File: src/rtl/axi_rd_arbiter.sv
// axi_rd_arbiter: shares one AXI read-address/read-data channel pair between
// the icache and dcache refill ports. Round-robin grant, one outstanding read
// per requester, R beats steered back to their owner by ID. Data reads wait
// until the write path has drained.
module axi_rd_arbiter #(
  parameter int unsigned LINE_WORDS = 4,
  parameter logic [3:0]  INST_ID    = 4'd0,
  parameter logic [3:0]  DATA_ID    = 4'd1
) (
  input  logic        clk,
  input  logic        resetn,
  input  logic        inst_rd_req,
  input  logic [2:0]  inst_rd_type,
  input  logic [31:0] inst_rd_addr,
  output logic        inst_rd_rdy,
  output logic        inst_ret_valid,
  output logic        inst_ret_last,
  output logic [31:0] inst_ret_data,
  input  logic        data_rd_req,
  input  logic [2:0]  data_rd_type,
  input  logic [31:0] data_rd_addr,
  output logic        data_rd_rdy,
  output logic        data_ret_valid,
  output logic        data_ret_last,
  output logic [31:0] data_ret_data,
  input  logic        wr_idle,
  output logic [3:0]  arid,
  output logic [31:0] araddr,
  output logic [7:0]  arlen,
  output logic [2:0]  arsize,
  output logic [1:0]  arburst,
  output logic [1:0]  arlock,
  output logic [3:0]  arcache,
  output logic [2:0]  arprot,
  output logic        arvalid,
  input  logic        arready,
  input  logic [3:0]  rid,
  input  logic [31:0] rdata,
  input  logic [1:0]  rresp,
  input  logic        rlast,
  input  logic        rvalid,
  output logic        rready,
  output logic        rd_err
);

  localparam logic [7:0] LINE_LEN = 8'(LINE_WORDS - 1);

  typedef enum logic {AR_IDLE, AR_SEND} ar_state_t;

  ar_state_t   state_q, state_d;
  logic        inst_busy, data_busy;
  logic        last_grant_data;
  logic        rready_q;
  logic        rd_err_q;
  logic        inst_cand, data_cand;
  logic        grant_inst, grant_data;
  logic        inst_hit, data_hit;
  logic        beat_taken;
  logic [2:0]  sel_type;
  logic [31:0] sel_addr;
  logic        unused_rresp;

  // Response codes carry no information this block acts on.
  assign unused_rresp = ^rresp;

  assign arburst = 2'b01;
  assign arlock  = 2'b00;
  assign arcache = 4'b0000;
  assign arprot  = 3'b000;
  assign rready  = rready_q;
  assign rd_err  = rd_err_q;

  // AR state register.
  always_ff @(posedge clk) begin
    if (!resetn) state_q <= AR_IDLE;
    else         state_q <= state_d;
  end

  // Grant selection and AR handshake; ties go to whoever was not granted last.
  always_comb begin
    state_d    = state_q;
    arvalid    = 1'b0;
    grant_inst = 1'b0;
    grant_data = 1'b0;
    inst_cand  = inst_rd_req && !inst_busy;
    data_cand  = data_rd_req && !data_busy && wr_idle;
    case (state_q)
      AR_IDLE: begin
        if (resetn) begin
          if (inst_cand && data_cand) begin
            grant_data = !last_grant_data;
            grant_inst = last_grant_data;
          end else begin
            grant_inst = inst_cand;
            grant_data = data_cand;
          end
          if (grant_inst || grant_data) state_d = AR_SEND;
        end
      end
      AR_SEND: begin
        arvalid = 1'b1;
        if (arready) state_d = AR_IDLE;
      end
      default: state_d = AR_IDLE;
    endcase
  end

  assign inst_rd_rdy = grant_inst;
  assign data_rd_rdy = grant_data;
  assign sel_type    = grant_data ? data_rd_type : inst_rd_type;
  assign sel_addr    = grant_data ? data_rd_addr : inst_rd_addr;

  // Latch the AR fields of the granted request; they stay put through AR_SEND.
  always_ff @(posedge clk) begin
    if (!resetn) begin
      araddr <= 32'd0;
      arlen  <= 8'd0;
      arsize <= 3'd0;
      arid   <= 4'd0;
    end else if (grant_inst || grant_data) begin
      araddr <= sel_addr;
      arlen  <= sel_type[2] ? LINE_LEN : 8'd0;
      arsize <= sel_type[2] ? 3'd2 : {1'b0, sel_type[1:0]};
      arid   <= grant_data ? DATA_ID : INST_ID;
    end
  end

  // Round-robin memory: remembers whether the last grant went to data.
  always_ff @(posedge clk) begin
    if (!resetn)                        last_grant_data <= 1'b0;
    else if (grant_inst || grant_data)  last_grant_data <= grant_data;
  end

  assign beat_taken = rvalid && rready_q;
  assign inst_hit   = beat_taken && (rid == INST_ID) && inst_busy;
  assign data_hit   = beat_taken && (rid == DATA_ID) && data_busy;

  assign inst_ret_valid = inst_hit;
  assign inst_ret_last  = inst_hit && rlast;
  assign inst_ret_data  = rdata;
  assign data_ret_valid = data_hit;
  assign data_ret_last  = data_hit && rlast;
  assign data_ret_data  = rdata;

  // Busy flags: set on grant, cleared by the owner's last beat.
  always_ff @(posedge clk) begin
    if (!resetn) begin
      inst_busy <= 1'b0;
      data_busy <= 1'b0;
    end else begin
      if (grant_inst)              inst_busy <= 1'b1;
      else if (inst_hit && rlast)  inst_busy <= 1'b0;
      if (grant_data)              data_busy <= 1'b1;
      else if (data_hit && rlast)  data_busy <= 1'b0;
    end
  end

  // rready comes up after reset; rd_err latches any beat nobody owns.
  always_ff @(posedge clk) begin
    if (!resetn) begin
      rready_q <= 1'b0;
      rd_err_q <= 1'b0;
    end else begin
      rready_q <= 1'b1;
      if (beat_taken && !inst_hit && !data_hit) rd_err_q <= 1'b1;
    end
  end

endmodule

File: config.mk
export PLATFORM = ihp-sg13g2
export DESIGN_NAME = axi_rd_arbiter
export DESIGN_NICKNAME = d
export VERILOG_FILES = /design/src/rtl/axi_rd_arbiter.sv
export SDC_FILE = /design/constraint.sdc
export NUM_CORES = 1
export LEC_CHECK = 0
export BUFFER_PORTS_ARGS = -buffer_cell sg13g2_buf_4
export CORE_MARGIN = 20
export CORE_UTILIZATION = 45
export CTS_CLUSTER_DIAMETER = 60
export CTS_CLUSTER_SIZE = 8
export DETAILED_ROUTE_END_ITERATION = 8
export PLACE_DENSITY = 0.84
export SLEW_MARGIN = 30
export SYNTH_ARGS = -nofsm -noshare
export SYNTH_HDL_FRONTEND = slang
export SYNTH_SLANG_ARGS = --single-unit
File: constraint.sdc
create_clock -name clk -period 2.6 [get_ports clk]
set_input_delay 0.13 -clock clk [delete_from_list [all_inputs] [get_ports clk]]
set_output_delay 0.13 -clock clk [all_outputs]
set_load 0.05 [all_outputs]
* Word level (Yosys, flattened, before mapping) *
Cells that the tools add are included.

cells by class
  bitwise operators = 1
  muxes and demuxes = 24
  reduce and logical (&&, ||, !) cells = 23
  equality and inequality tests = 1

operators with widths
  operator            count
  $mux 32             1
  $mux 1              19
  $logic_and 1x1->1   13
  $logic_not 1->1     5
  $eq 4x1->1 const B  1
  $logic_not 4->1     1
  $mux 2              2
  $reduce_bool 2->1   2
  $mux 3              1
  $logic_or 1x1->1    2
  $pmux 1 s2          1
  $not 1->1           1

storage, ports and cells
  output and inout port bits = 131
  bits of input ports = 116
  logic and storage cells = 59
  register bits = 53

* Depth between registers and ports, before layout *
Gate-level depths: netlist of the first run.

  depth after elaboration = 11
  depth in mapped cells = 8
  mapped depth without buffers = 6

* Least setup slack after synthesis of the first run *
No wires, ideal clock.

  kind = register to register
  from = register rready_q (netlist: rready)
  to = register inst_busy
  arrival = 1.287 ns
  buffers on the path = 0
  stages on the path, launching flop included = 6
  clock period less this slack = 1.417 ns
  slack = 1.183 ns
  setup time = 0.130 ns
  required time = 2.470 ns
  path through = dfrbpq_1 > nand2_1 > nand2b_1 > nor2_1 > and2_1 > o21ai_1

between the ends
  cells in the longest elaborated chain, start to end = 5

RTL lines
  what                             RTL line  source
  from (decl)                      53        logic rready_q;
  from (signal assigned)           161       rready_q <= 1'b0;
  from (signal assigned)           164       rready_q <= 1'b1;
  $logic_and 1x1->1                134       assign beat_taken = rvalid && rready_q;
  $logic_and 1x1->1 (2 in series)  135       assign inst_hit = beat_taken && (rid == INST_ID) && inst_busy;
  named net inst_ret_valid         16        output logic inst_ret_valid,
  $logic_and 1x1->1                --
  named net inst_ret_last          17        output logic inst_ret_last,
  $reduce_bool 2->1 (no line)      --
  to (signal assigned)             148       inst_busy <= 1'b0;
  to (signal assigned)             151       if (grant_inst) inst_busy <= 1'b1;
  to (signal assigned)             152       else if (inst_hit && rlast) inst_busy <= 1'b0;
  to (decl)                        51        logic inst_busy, data_busy;

The timed path passes the listed nets, and every way through them passes these cells.
A chain may end at the register's enable or synchronous reset.

* Final worst setup path of the first run *
  from = register data_busy
  to = output data_rd_rdy

between the ends
  cells in the longest elaborated chain, start to end = 9

RTL lines
  what                               RTL line  source
  from (decl)                        51
  from (signal assigned)             149       data_busy <= 1'b0;
  from (signal assigned)             153       if (grant_data) data_busy <= 1'b1;
  from (signal assigned)             154       else if (data_hit && rlast) data_busy <= 1'b0;
  $logic_not 1->1 *                  86        data_cand = data_rd_req && !data_busy && wr_idle;
  $logic_and 1x1->1 * (2 in series)  86
  $logic_and 1x1->1                  90        if (inst_cand && data_cand) begin
  $mux 1 *                           90
  $mux 1 *                           89        if (resetn) begin
  $mux 1 *                           87        case (state_q)
  $mux 1 *                           89
  $mux 1 *                           87
  to (decl)                          22        output logic data_rd_rdy,

Every way passes the cells marked *; elsewhere a longest branch is shown, timed or not. The select of a mux whose other input is x is not followed.

==> results of run 1 <==
## registers in the layout (all words and copies together) (netlist names)
name,count
arlen,1
data_busy,1
last_grant_data,1
state_q,1
rready,1
inst_busy,1
arsize,2
araddr,32
rd_err,1
## synth_stat cells, drive strengths merged
cell type	n
nor3	3
nand3	3
buf	114
a21oi	38
nor2	7
o21ai	72
tielo	1
inv	38
nand2b	3
dfrbpq	41
nand3b	2
tiehi	1
nand2	6
nand4	34
and2	3
nor2b	1
or2	1
## layer usage
layer / share of wire / wire length (um)
Metal3: 0.42 / 5160
Metal4: 0.024 / 294
Metal5: 0 / 0
Metal2: 0.56 / 6900
## layout make-up
class | count | area share
Tie cell | 62 | 0.0684
Multi-Input combinational cell | 173 | 0.246
Clock buffer | 9 | 0.0199
Sequential cell | 41 | 0.305
Clock inverter | 7 | 0.00579
Inverter | 38 | 0.0323
Timing Repair Buffer | 165 | 0.322
## power by group
part / internal [mW] / total, mW / switching (mW)
Combinational: 0.171 / 0.434 / 0.263
Sequential: 0.933 / 0.961 / 0.0277
Clock: 0.135 / 0.278 / 0.143
Total: 1.24 / 1.67 / 0.433
## through the flow
stage / total power, mW / utilization / worst slack, ps / hold slack [ps] / area [um2]
2_1_floorplan: 1.35 / - / 1180 / 162 / 5320
3_3_place_gp: 1.39 / 0.629 / 1120 / 260 / 6410
3_5_place_dp: 1.40 / 0.629 / 1020 / 260 / 6410
4_1_cts: 1.68 / 0.646 / 784 / 96.7 / 6580
5_1_grt: 1.74 / 0.646 / 668 / 89.5 / 6580
6_report: 1.67 / 0.646 / 860 / 107 / 6580
## worst max-delay path: cells and delay by family, from the launching register on
family	cells	cell delay [ps]
AND/OR/NAND/NOR	3	620
flip-flops	1	200
buffers and inverters	4	580
## worst min path at each step
| stage | slack, ps | endpoint | cells past startpoint |
|---|---|---|---|
| after detailed placement | 260 | data_ret_data[16] | 0 |
| after floorplan | 160 | rready$_DFF_P_ | 0 |
| after global routing | 90 | araddr[15]$_SDFFE_PN0P_ | 3 |
| after CTS | 100 | araddr[15]$_SDFFE_PN0P_ | 3 |
| after global placement | 260 | data_ret_data[16] | 0 |
| final | 110 | araddr[29]$_SDFFE_PN0P_ | 3 |
## logic make-up (layout without fill, tap and decap cells)
family                 count (synthesis)  count (layout)  share of synthesized area
AOI/OAI and AO/OA                    110             110                      0.204
buffers and inverters                152             219                      0.254
other                                  2              62                    0.00297
and+or+nand+nor                       63              63                      0.127
DFF                                   41              41                      0.412
==> impl_table.tex, run 1 <==
\begin{tabular}{lr}
\hline
Metric & Value \\
\hline
\multicolumn{2}{l}{\textbf{Logic synthesis}} \\
\quad Post-synth design cell area & a little under 5000 um2 \\
\quad Instance count of the mapped netlist & about 370 \\
\quad Number of distinct standard cells referenced by the synthesized netlist & 22 \\
\quad Share of Yosys cell area claimed by the top area cell type & 0.412 \\
\quad Area leader, netlist & sg13g2\_dfrbpq\_1 \\
\quad Number of flip-flops and latches in the synthesized netlist & 41 \\
\quad Yosys warns & 1 \\
\quad Synth top area cells & sg13g2\_dfrbpq\_1 41\%, sg13g2\_buf\_1 15\%, sg13g2\_o21ai\_1 13\%, sg13g2\_nand4\_1 7.6\%, sg13g2\_a21oi\_1 7.1\% \\
\quad Part of the Yosys area used for sequential elements & 0.412 \\
\quad Mean area per synthesized cell & 13.3 um2 \\
\multicolumn{2}{l}{\textbf{Floorplan}} \\
\quad Placeable core region & a little over 10000 um2 \\
\quad Tap Cells & 0 \\
\quad Count of boundary I/O pins & $\sim$250 \\
\quad Core Rows & 26 \\
\quad Die height & between 100 and 150 um \\
\quad Initial core utilization & 0.479 \\
\quad Total die area & between 20000 and 25000 um2 \\
\quad Overall die width & around 140 um \\
\multicolumn{2}{l}{\textbf{Placement}} \\
\quad Final HPWL DP & $\sim$11 mm \\
\quad Instance count after placement with tap cells included & 479 \\
\quad Number of port buffers & around 130 \\
\quad Gp weighted congestion & 0.580 \\
\multicolumn{2}{l}{\textbf{STA}} \\
\quad Pin slew with the least headroom to its limit & $\sim$350 ps \\
\quad Endpoints failing hold & 0 \\
\quad Crit share post-route & 0.669 \\
\quad Number of max-fanout violations in the final report & 0 \\
\quad Clock skew after layout & 6.79 ps \\
\quad Minimum clock period & 1740 ps \\
\quad Count of endpoints failing setup in the final report & 0 \\
\quad Post-Route Setup TNS & 0 ps \\
\quad Final number of max-transition violations & 0 \\
\quad Worst slew slack as a fraction of its limit & 0.862 \\
\quad Setup repair after global routing missed its margin & no \\
\quad Maximum achievable frequency & 0.575 GHz \\
\multicolumn{2}{l}{\textbf{Power and ir drop}} \\
\quad Pwr Density & 254 nW/um2 \\
\quad Max IR drop VDD & roughly 4.1 mV \\
\quad Leakage Power & roughly 260 nW \\
\multicolumn{2}{l}{\textbf{Global route}} \\
\quad Overall fraction of global-route tracks in use & 0.0792 \\
\quad Metal3 track demand over resource in global routing & 0.113 \\
\quad Maximum number of pins on one net before global-route repair & 9 \\
\quad GR Util Metal2 & 0.214 \\
\quad Number of global-route vias before repair & 2587 \\
\quad Wire length of the first global-routing pass & $\sim$18 mm \\
\quad GRT Residual Overflow & 0 \\
\quad Antenna violations before repair & 0 \\
\quad Most heavily used metal layer in global routing & Metal2 \\
\quad Metal4 track demand over resource in global routing & 0.00307 \\
\multicolumn{2}{l}{\textbf{Drt}} \\
\quad Number of nets still failing antenna checks after routing & 0 \\
\quad First-pass DRT Iterations & 4 \\
\quad Wire length after detailed routing & about 12 mm \\
\quad DRC violations left & 0 \\
\quad Routed via count divided by cell count & between 5 and 6 \\
\quad Via count & $\sim$2600 \\
\quad Post-detailed-route wirelength per cell & 25.0 um \\
\quad Number of DRC markers in iteration 0 & 188 \\
\multicolumn{2}{l}{\textbf{Clocking}} \\
\quad Root buffer cell & sg13g2\_buf\_4 \\
\quad Deepest level of the CTS H-tree & 3 \\
\quad Clock transition at path regs & about 50 ps \\
\quad Post\_cts resized & 0 \\
\quad Buffers from clock root to sink, at most & 2 \\
\quad TritonCTS sink count & 41 \\
\quad TritonCTS buffer count & 9 \\
\quad Hold-fix buffers, CTS & 0 \\
\quad Setup Buffers After CTS & 0 \\
\quad Clock latency on the worst-skew pair & 220 ps \\
\quad CTS tree & done \\
\multicolumn{2}{l}{\textbf{Setup path}} \\
\quad Category of the worst setup path launch point & register \\
\quad Number of cells on the worst reg-to-reg path & 8 \\
\quad Setup crit end & data\_rd\_rdy \\
\quad Library cell contributing the largest single delay on the critical path & sg13g2\_nand3\_1 \\
\quad RR Endpoint & araddr[18]\$\_SDFFE\_PN0P\_ \\
\quad Critical path data required time & $\sim$2500 ps \\
\quad Reg2Reg Launch Point & data\_busy\$\_SDFFE\_PN0P\_ \\
\quad Critical Path Fanout Max & 8 \\
\quad Timing startpoint of the critical path & data\_busy\$\_SDFFE\_PN0P\_ \\
\quad Crit path top cell by count & sg13g2\_buf\_1 \\
\quad Critical path type & reg -> out \\
\quad Reg2Reg Setup Slack & between 1000 and 1500 ps \\
\quad Signal arrival time at the worst endpoint & roughly 1600 ps \\
\quad Maximum cell stage delay along the critical path & about 330 ps \\
\quad Cell-by-cell trace of the critical path & nand3b\_1, nor2\_1, nand3\_1, buf\_1, buf\_1, inv\_1, buf\_4 \\
\quad Worst Setup End Kind & output pin \\
\multicolumn{2}{l}{\textbf{Cells and area}} \\
\quad Combined area of the multi-input logic cells & 1620 um2 \\
\quad Number of diodes added for antenna fixing & 0 \\
\quad Seq. cell area & between 2000 and 2500 um2 \\
\quad Share of post-route cells with drive strength above 1 & 0.281 \\
\quad Filler Cells Inserted & approximately 570 \\
\quad Most common cell after layout, fill and taps aside & sg13g2\_buf\_4 \\
\quad Final standard cell count with taps included and fillers excluded & between 400 and 500 \\
\quad Synthesis-to-layout area growth & 34.8\% \\
\quad Most frequent cells in the layout & 136 x sg13g2\_buf\_4, 72 x sg13g2\_o21ai\_1, 44 x sg13g2\_inv\_1 \\
\quad Layout Nets & 606 \\
\multicolumn{2}{l}{\textbf{Flow run}} \\
\quad Max-cap violations & 0 \\
\multicolumn{2}{l}{\textbf{Worst hold path}} \\
\quad Worst Min Path Start & data\_rd\_addr[29] \\
\quad Type of the worst min-delay path & in -> reg \\
\multicolumn{2}{l}{\textbf{Run status}} \\
\quad Result of the run & finished, final reports clean \\
\hline
\end{tabular}
(Power assumes the default switching activity.)
==> run 2, diff against run 1 <==
- CORE_UTILIZATION: 45 -> 38
- PLACE_DENSITY: 0.84 -> 0.75
- clock period: 2.6 -> 1.41 ns (I/O delays scaled with it)
==> run 2 against run 1 <==
Against the previous run: design area grew 1.5%; power rose by 86%; clock skew shrank 0.67 ps; register-to-register slack worse by 930 ps; die area rose by 13%; sequential power grew 84%; flip-flop and latch count unchanged; via count is essentially flat; wire length rose by 1.1%; clock-buffer cell count unchanged; sequential share of layout area is 0.46 points lower; largest cell class unchanged.
==> impl_table.tex, run 2 (synthesis gave the netlist of run 1 again) <==
\begin{tabular}{lr}
\hline
Metric & Value \\
\hline
\multicolumn{2}{l}{\textbf{Setup path}} \\
\quad Signal arrival time at the worst endpoint & 1210 ps (-400 ps) \\
\quad Crit path buf inv count & 3 (-1) \\
\quad Cell-by-cell trace of the critical path & nand2b\_1, nor2\_2, nand3\_1, inv\_4, buf\_4, buf\_4 \\
\quad Category of cells accounting for the largest share of critical-path delay & simple AND/OR/NAND/NOR gates \\
\quad Critical Path Fanout Max & 8 (unchanged) \\
\quad Critical path data required time & 1340 ps (-1130 ps) \\
\quad Crit path top cell by count & sg13g2\_buf\_4 \\
\quad Category of the worst setup path launch point & register \\
\quad Maximum cell stage delay along the critical path & 210 ps (-120 ps) \\
\quad Library cell contributing the largest single delay on the critical path & sg13g2\_dfrbpq\_1 \\
\quad Critical path type & reg -> out \\
\quad Worst Setup End Kind & output pin \\
\quad Reg2Reg Setup Slack & 130 ps (-930 ps) \\
\multicolumn{2}{l}{\textbf{Drt}} \\
\quad Wire length after detailed routing & 12.5 mm (+1.1\%) \\
\quad Post-detailed-route wirelength per cell & 24.7 um (-0.95\%) \\
\quad Routed via count divided by cell count & 5.14 (-1.9\%) \\
\quad Via count & 2596 (+0.039\%) \\
\quad Number of DRC markers in iteration 0 & 98 (-48\%) \\
\quad Number of nets still failing antenna checks after routing & 0 (unchanged) \\
\quad DRC violations left & 0 (unchanged) \\
\quad First-pass DRT Iterations & 4 (unchanged) \\
\multicolumn{2}{l}{\textbf{Clocking}} \\
\quad Deepest level of the CTS H-tree & 3 (unchanged) \\
\quad Hold-fix buffers, CTS & 0 (unchanged) \\
\quad TritonCTS buffer count & 9 (unchanged) \\
\quad Root buffer cell & sg13g2\_buf\_4 \\
\quad Clock transition at path regs & 50 ps (about the same) \\
\quad TritonCTS sink count & 41 (unchanged) \\
\quad Buffers from clock root to sink, at most & 2 (unchanged) \\
\quad CTS tree & done \\
\quad Clock latency on the worst-skew pair & 230 ps (about the same) \\
\multicolumn{2}{l}{\textbf{Power and ir drop}} \\
\quad Switching share of total power & 0.262 (+0.00332) \\
\quad Power spent charging and discharging nets & 0.817 mW (+89\%) \\
\quad Post-layout power & 3.11 mW (+86\%) \\
\quad Sequential power share & 0.568 (-0.006) \\
\quad Relative contribution of combinational cells to total power & 0.261 (+0.002) \\
\quad Leakage Power & 400 nW (+51\%) \\
\quad Internal power consumption & 2.30 mW (+85\%) \\
\quad Max IR drop VDD & 4.66 mV (+13\%) \\
\quad Pwr Density & 466 nW/um2 (+83\%) \\
\quad Clock share of power & 0.170 (+0.004) \\
\multicolumn{2}{l}{\textbf{STA}} \\
\quad Count of endpoints failing setup in the final report & 0 (unchanged) \\
\quad Number of max-fanout violations in the final report & 0 (unchanged) \\
\quad Crit share post-route & 0.907 \\
\quad Setup repair after global routing missed its margin & no \\
\quad Final number of max-transition violations & 0 (unchanged) \\
\quad Maximum achievable frequency & roughly 0.78 GHz \\
\quad Final worst hold slack & 29.6 ps (-76.9 ps) \\
\quad Endpoints failing hold & 0 (unchanged) \\
\quad Pin slew with the least headroom to its limit & 189 ps (-158 ps) \\
\quad Minimum clock period & $\sim$1300 ps \\
\quad Clock skew after layout & 6.12 ps (-0.671 ps) \\
\quad Worst slew slack as a fraction of its limit & 0.925 (+0.0629) \\
\multicolumn{2}{l}{\textbf{Flow run}} \\
\quad Max-cap violations & 0 (unchanged) \\
\multicolumn{2}{l}{\textbf{Floorplan}} \\
\quad Count of boundary I/O pins & 247 (unchanged) \\
\quad Total die area & 23500 um2 (+13\%) \\
\quad Core Rows & 29 (+12\%) \\
\quad Placeable core region & 12400 um2 (+21\%) \\
\quad Tap Cells & 0 (unchanged) \\
\quad Initial core utilization & 0.395 (-0.0843) \\
\quad Overall die width & 153 um (+6.4\%) \\
\quad Die height & 153 um (+6.4\%) \\
\multicolumn{2}{l}{\textbf{Cells and area}} \\
\quad Most frequent cells in the layout & 139 x sg13g2\_buf\_4, 72 x sg13g2\_o21ai\_1, 44 x sg13g2\_inv\_1 \\
\quad Seq. cell area & 2010 um2 (unchanged) \\
\quad Share of post-route cells with drive strength above 1 & 0.287 (+0.00632) \\
\quad Synthesis-to-layout area growth & 36.9\% \\
\quad Number of diodes added for antenna fixing & 0 (unchanged) \\
\quad Max reg flops & 32 (unchanged) \\
\quad Layout Nets & 616 (+1.7\%) \\
\quad Combined area of the multi-input logic cells & 1620 um2 (+0.34\%) \\
\quad Registers with the most flip-flops & araddr (32), arsize (2) \\
\quad Most flop-heavy register & araddr \\
\quad Most common cell after layout, fill and taps aside & sg13g2\_buf\_4 \\
\quad Post-layout util & 0.540 (-0.105) \\
\quad Filler Cells Inserted & 715 (+25\%) \\
\multicolumn{2}{l}{\textbf{Worst hold path}} \\
\quad Type of the worst min-delay path & in -> reg \\
\multicolumn{2}{l}{\textbf{Global route}} \\
\quad Overall fraction of global-route tracks in use & 0.0707 (-0.00846) \\
\quad Number of global-route vias before repair & 2683 (+3.7\%) \\
\quad GRT Residual Overflow & 0 (unchanged) \\
\quad Maximum number of pins on one net before global-route repair & 9 (unchanged) \\
\quad Wire length of the first global-routing pass & 18.6 mm (+2.1\%) \\
\quad Antenna violations before repair & 0 (unchanged) \\
\multicolumn{2}{l}{\textbf{Placement}} \\
\quad Final HPWL DP & 10.4 mm (-2.4\%) \\
\quad Number of port buffers & 127 (unchanged) \\
\quad Gp weighted congestion & 0.585 (+0.93\%) \\
\multicolumn{2}{l}{\textbf{Run status}} \\
\quad Result of the run & finished, final reports clean \\
\hline
\end{tabular}
-- run 2: cell count changes in the layout (fill, tap and decap cells not counted), sizes merged --
cell,before,now
buf,174,184
-- run 2: cell type report --
class	count	area share
multi-input combinational	173	0.243
tie	62	0.0674
inverter	38	0.0318
timing repair buffer	175	0.332
clock buffer	9	0.0196
sequential	41	0.301
clock inverter	7	0.00570
-- run 2: power by group through the flow --
stage,combinational [mW],clock (mW),sequential (mW)
floorplan,0.531,0,1.95
global route,0.870,0.606,1.78
CTS,0.806,0.558,1.77
finish,0.814,0.531,1.77
global placement,0.794,0,1.79
detailed placement,0.804,0,1.79
-- run 2: timing repair --
item | CTS | global route
setup endpoints to repair | 0 | 6
setup buffers | 0 | 5
gates resized for setup | 0 | 4
-- run 2: metrics by stage --
stage                     setup WS (ps)  TNS, ps  area [um2]  std cells
after floorplan                   -7.41    -14.8        5320        428
after global placement              198        0        6460        484
after detailed placement            156        0        6460        484
after CTS                          10.6        0        6630        500
after global routing               17.6        0        6680        505
final                               132        0        6680        505
-- run 2: per-layer routing --
| layer | routed length (um) | up-vias | track usage | part of all wire |
|---|---|---|---|---|
| Metal2 | 6670 | 1134 | 0.175 | 0.53 |
| Metal1 | - | 1395 | - | - |
| Metal4 | 199 | 2 | 0.00272 | 0.016 |
| Metal5 | 4 | - | 0 | 0.00032 |
| Metal3 | 5610 | 65 | 0.112 | 0.45 |
-- run 2: path summary, 6_finish.rpt --
kind	from	depth (start not counted)	to
worst min-delay path	resetn	3	araddr[26]$_SDFFE_PN0P_
worst min register to register	data_busy$_SDFFE_PN0P_	2	data_busy$_SDFFE_PN0P_
worst max register to register	inst_busy$_SDFFE_PN0P_	8	araddr[19]$_SDFFE_PN0P_
worst max-delay path	inst_busy$_SDFFE_PN0P_	6	inst_rd_rdy
-- run 2: tightest hold or removal path: cells and delay by family --
family / cells / cell delay, ps
buffers and inverters: 1 / 80
AOI/OAI and AO/OA: 2 / 70
==> run 3, diff against run 2 <==
==> constraint.sdc (replaced) <==
create_clock -name clk -period 1.41 [get_ports clk]
set_input_delay 0.2115 -clock clk [delete_from_list [all_inputs] [get_ports clk]]
set_output_delay 0.2115 -clock clk [all_outputs]
set_load 0.05 [all_outputs]
==> run 3 against run 2 <==
Against the previous run: worst hold slack gained 150 ps; power shrank 0.12%; clock skew is essentially flat; flip-flop and latch count is the same; critical path depth is the same; die area is the same; critical endpoint is now data_rd_rdy.
==> impl_table.tex, run 3 (synthesis gave the netlist of run 1 again) <==
\begin{tabular}{lr}
\hline
Metric & Value \\
\hline
\multicolumn{2}{l}{\textbf{Run status}} \\
\quad Result of the run & finished, final reports clean \\
\multicolumn{2}{l}{\textbf{Setup path}} \\
\quad Worst Setup End Kind & output pin \\
\quad Critical path data required time & 1200 ps (-140 ps) \\
\quad Reg2Reg Setup Slack & 180 ps (+50 ps) \\
\quad Critical path type & reg -> out \\
\quad Reg2Reg Launch Point & data\_busy\$\_SDFFE\_PN0P\_ \\
\quad Signal arrival time at the worst endpoint & 1090 ps (-120 ps) \\
\quad Critical Path Fanout Max & 5 (-3) \\
\quad RR Endpoint & araddr[11]\$\_SDFFE\_PN0P\_ \\
\quad Category of the worst setup path launch point & register \\
\quad Number of cells on the worst reg-to-reg path & 7 (-1) \\
\multicolumn{2}{l}{\textbf{Global route}} \\
\quad Wire length of the first global-routing pass & 19.2 mm (+2.9\%) \\
\quad Antenna violations before repair & 0 (unchanged) \\
\quad GR Util Metal2 & 0.178 (+0.00291) \\
\quad Metal4 track demand over resource in global routing & 0.00272 (unchanged) \\
\quad Most heavily used metal layer in global routing & Metal2 \\
\quad Overall fraction of global-route tracks in use & 0.0731 (+0.00236) \\
\quad Maximum number of pins on one net before global-route repair & 9 (unchanged) \\
\quad Number of global-route vias before repair & 2781 (+3.7\%) \\
\quad GRT Residual Overflow & 0 (unchanged) \\
\quad Metal3 track demand over resource in global routing & 0.119 (+0.00607) \\
\multicolumn{2}{l}{\textbf{Floorplan}} \\
\quad Initial core utilization & 0.395 (unchanged) \\
\quad Count of boundary I/O pins & 247 (unchanged) \\
\quad Placeable core region & 12400 um2 (unchanged) \\
\quad Total die area & 23500 um2 (unchanged) \\
\quad Tap Cells & 0 (unchanged) \\
\quad Core Rows & 29 (unchanged) \\
\quad Overall die width & 153 um (unchanged) \\
\quad Die height & 153 um (unchanged) \\
\multicolumn{2}{l}{\textbf{Cells and area}} \\
\quad Layout Nets & 618 (+0.32\%) \\
\quad Share of post-route cells with drive strength above 1 & 0.286 (-0.00113) \\
\quad Number of diodes added for antenna fixing & 0 (unchanged) \\
\quad Most frequent cells in the layout & 137 x sg13g2\_buf\_4, 72 x sg13g2\_o21ai\_1, 44 x sg13g2\_inv\_1, 44 x sg13g2\_buf\_1, 42 x sg13g2\_tiehi \\
\quad Final standard cell count with taps included and fillers excluded & 507 (+0.40\%) \\
\quad Synthesis-to-layout area growth & 37.0\% (about the same) \\
\quad Max reg flops & 32 (unchanged) \\
\quad Registers with the most flip-flops & araddr (32), arsize (2) \\
\quad Most common cell after layout, fill and taps aside & sg13g2\_buf\_4 \\
\quad Most flop-heavy register & araddr \\
\multicolumn{2}{l}{\textbf{Placement}} \\
\quad Place WS & 106 ps (-49.4 ps) \\
\quad Number of port buffers & 127 (unchanged) \\
\quad Gp weighted congestion & 0.574 (-2.0\%) \\
\quad Final HPWL DP & 10.6 mm (+1.5\%) \\
\quad Instance count after placement with tap cells included & 489 (+1.0\%) \\
\multicolumn{2}{l}{\textbf{STA}} \\
\quad Endpoints failing hold & 0 (unchanged) \\
\quad Worst slew slack as a fraction of its limit & 0.926 (+0.00117) \\
\quad Pin slew with the least headroom to its limit & 186 ps (-2.94 ps) \\
\quad Maximum achievable frequency & 0.770 GHz (-1.5\%) \\
\quad Final number of max-transition violations & 0 (unchanged) \\
\quad Clock skew after layout & 6.06 ps (-0.0597 ps) \\
\quad Count of endpoints failing setup in the final report & 0 (unchanged) \\
\quad Number of max-fanout violations in the final report & 0 (unchanged) \\
\quad Crit share post-route & 0.921 (+0.0140) \\
\quad Final worst hold slack & 184 ps (+154 ps) \\
\quad Post-Route Setup TNS & 0 ps (unchanged) \\
\quad Minimum clock period & 1300 ps (+19.7 ps) \\
\quad Worst path setup slack after routing & 112 ps (-19.7 ps) \\
\multicolumn{2}{l}{\textbf{Clocking}} \\
\quad Clock transition at path regs & 50 ps (about the same) \\
\quad Deepest level of the CTS H-tree & 3 (unchanged) \\
\quad CTS tree & done \\
\quad Root buffer cell & sg13g2\_buf\_4 \\
\quad Buffers from clock root to sink, at most & 2 (unchanged) \\
\quad Clock latency on the worst-skew pair & 230 ps (about the same) \\
\quad Hold-fix buffers, CTS & 0 (unchanged) \\
\quad TritonCTS sink count & 41 (unchanged) \\
\quad TritonCTS buffer count & 9 (unchanged) \\
\multicolumn{2}{l}{\textbf{Worst hold path}} \\
\quad Endpoint of the worst hold-timing path & araddr[8]\$\_SDFFE\_PN0P\_ \\
\quad Worst hold stages & 3 (unchanged) \\
\quad Type of the worst min-delay path & in -> reg \\
\quad Worst Min Path Start & data\_rd\_addr[8] \\
\multicolumn{2}{l}{\textbf{Drt}} \\
\quad DRC violations left & 0 (unchanged) \\
\quad Routed via count divided by cell count & 5.08 (-1.1\%) \\
\quad Post-detailed-route wirelength per cell & 24.8 um (+0.36\%) \\
\quad First-pass DRT Iterations & 4 (unchanged) \\
\quad Number of DRC markers in iteration 0 & 158 (+61\%) \\
\quad Wire length after detailed routing & 12.6 mm (+0.75\%) \\
\quad Number of nets still failing antenna checks after routing & 0 (unchanged) \\
\quad Via count & 2578 (-0.69\%) \\
\multicolumn{2}{l}{\textbf{Power and ir drop}} \\
\quad Leakage Power & 395 nW (-1.4\%) \\
\quad Pwr Density & 465 nW/um2 (-0.18\%) \\
\quad Max IR drop VDD & 3.81 mV (-18\%) \\
\multicolumn{2}{l}{\textbf{Flow run}} \\
\quad Max-cap violations & 0 (unchanged) \\
\hline
\end{tabular}
==> run 3: area by class of cell <==
type	instances	area (um2)
Clock buffer	9	131
Sequential cell	41	2010
Clock inverter	7	38.1
Fill cell	734	5680
Inverter	38	212
Tie cell	62	450
Multi-Input combinational cell	173	1620
Timing Repair Buffer	177	2220
==> run 3: where the power goes <==
part	internal (mW)	switching, mW
Combinational	0.326	0.490
Sequential	1.72	0.0494
Clock	0.249	0.277
Total	2.29	0.816
==> run 3: metrics by stage <==
step	total power [mW]	area [um2]	util
after floorplan	2.48	5320	-
after global placement	2.58	6500	0.525
after detailed placement	2.60	6500	0.525
after CTS	3.13	6670	0.540
after global routing	3.25	6680	0.541
final	3.11	6680	0.541
==> run 3: routing by layer <==
metal   share of wire  wire length, um
Metal5              0                0
Metal4          0.014              179
Metal2           0.53             6650
Metal3           0.46             5750
==> run 3: how the worst max path moves through the flow <==
stage | from | to | slack, ps
final | data_busy$_SDFFE_PN0P_ | data_rd_rdy | 110
after global routing | data_busy$_SDFFE_PN0P_ | inst_rd_rdy | -2
after CTS | data_busy$_SDFFE_PN0P_ | data_rd_rdy | 70
after detailed placement | wr_idle | araddr[12]$_SDFFE_PN0P_ | 110
after global placement | wr_idle | araddr[18]$_SDFFE_PN0P_ | 160
after floorplan | rready$_DFF_P_ | inst_busy$_SDFFE_PN0P_ | -7
==> run 3: worst max-delay path: stages, from the launching register on <==
cell and delay [ps]:
sg13g2_dfrbpq_1 190, sg13g2_nand3b_1 180, sg13g2_nor2_2 90, sg13g2_nand3_1 100
sg13g2_buf_2 130, sg13g2_inv_1 40, sg13g2_buf_4 120
==> run 3: repair_timing <==
action,in CTS,in global routing
gates resized for setup,0,2
pin swaps,1,1
endpoints found under the hold margin,0,0
endpoints found under the setup margin,1,4
setup buffers,1,1
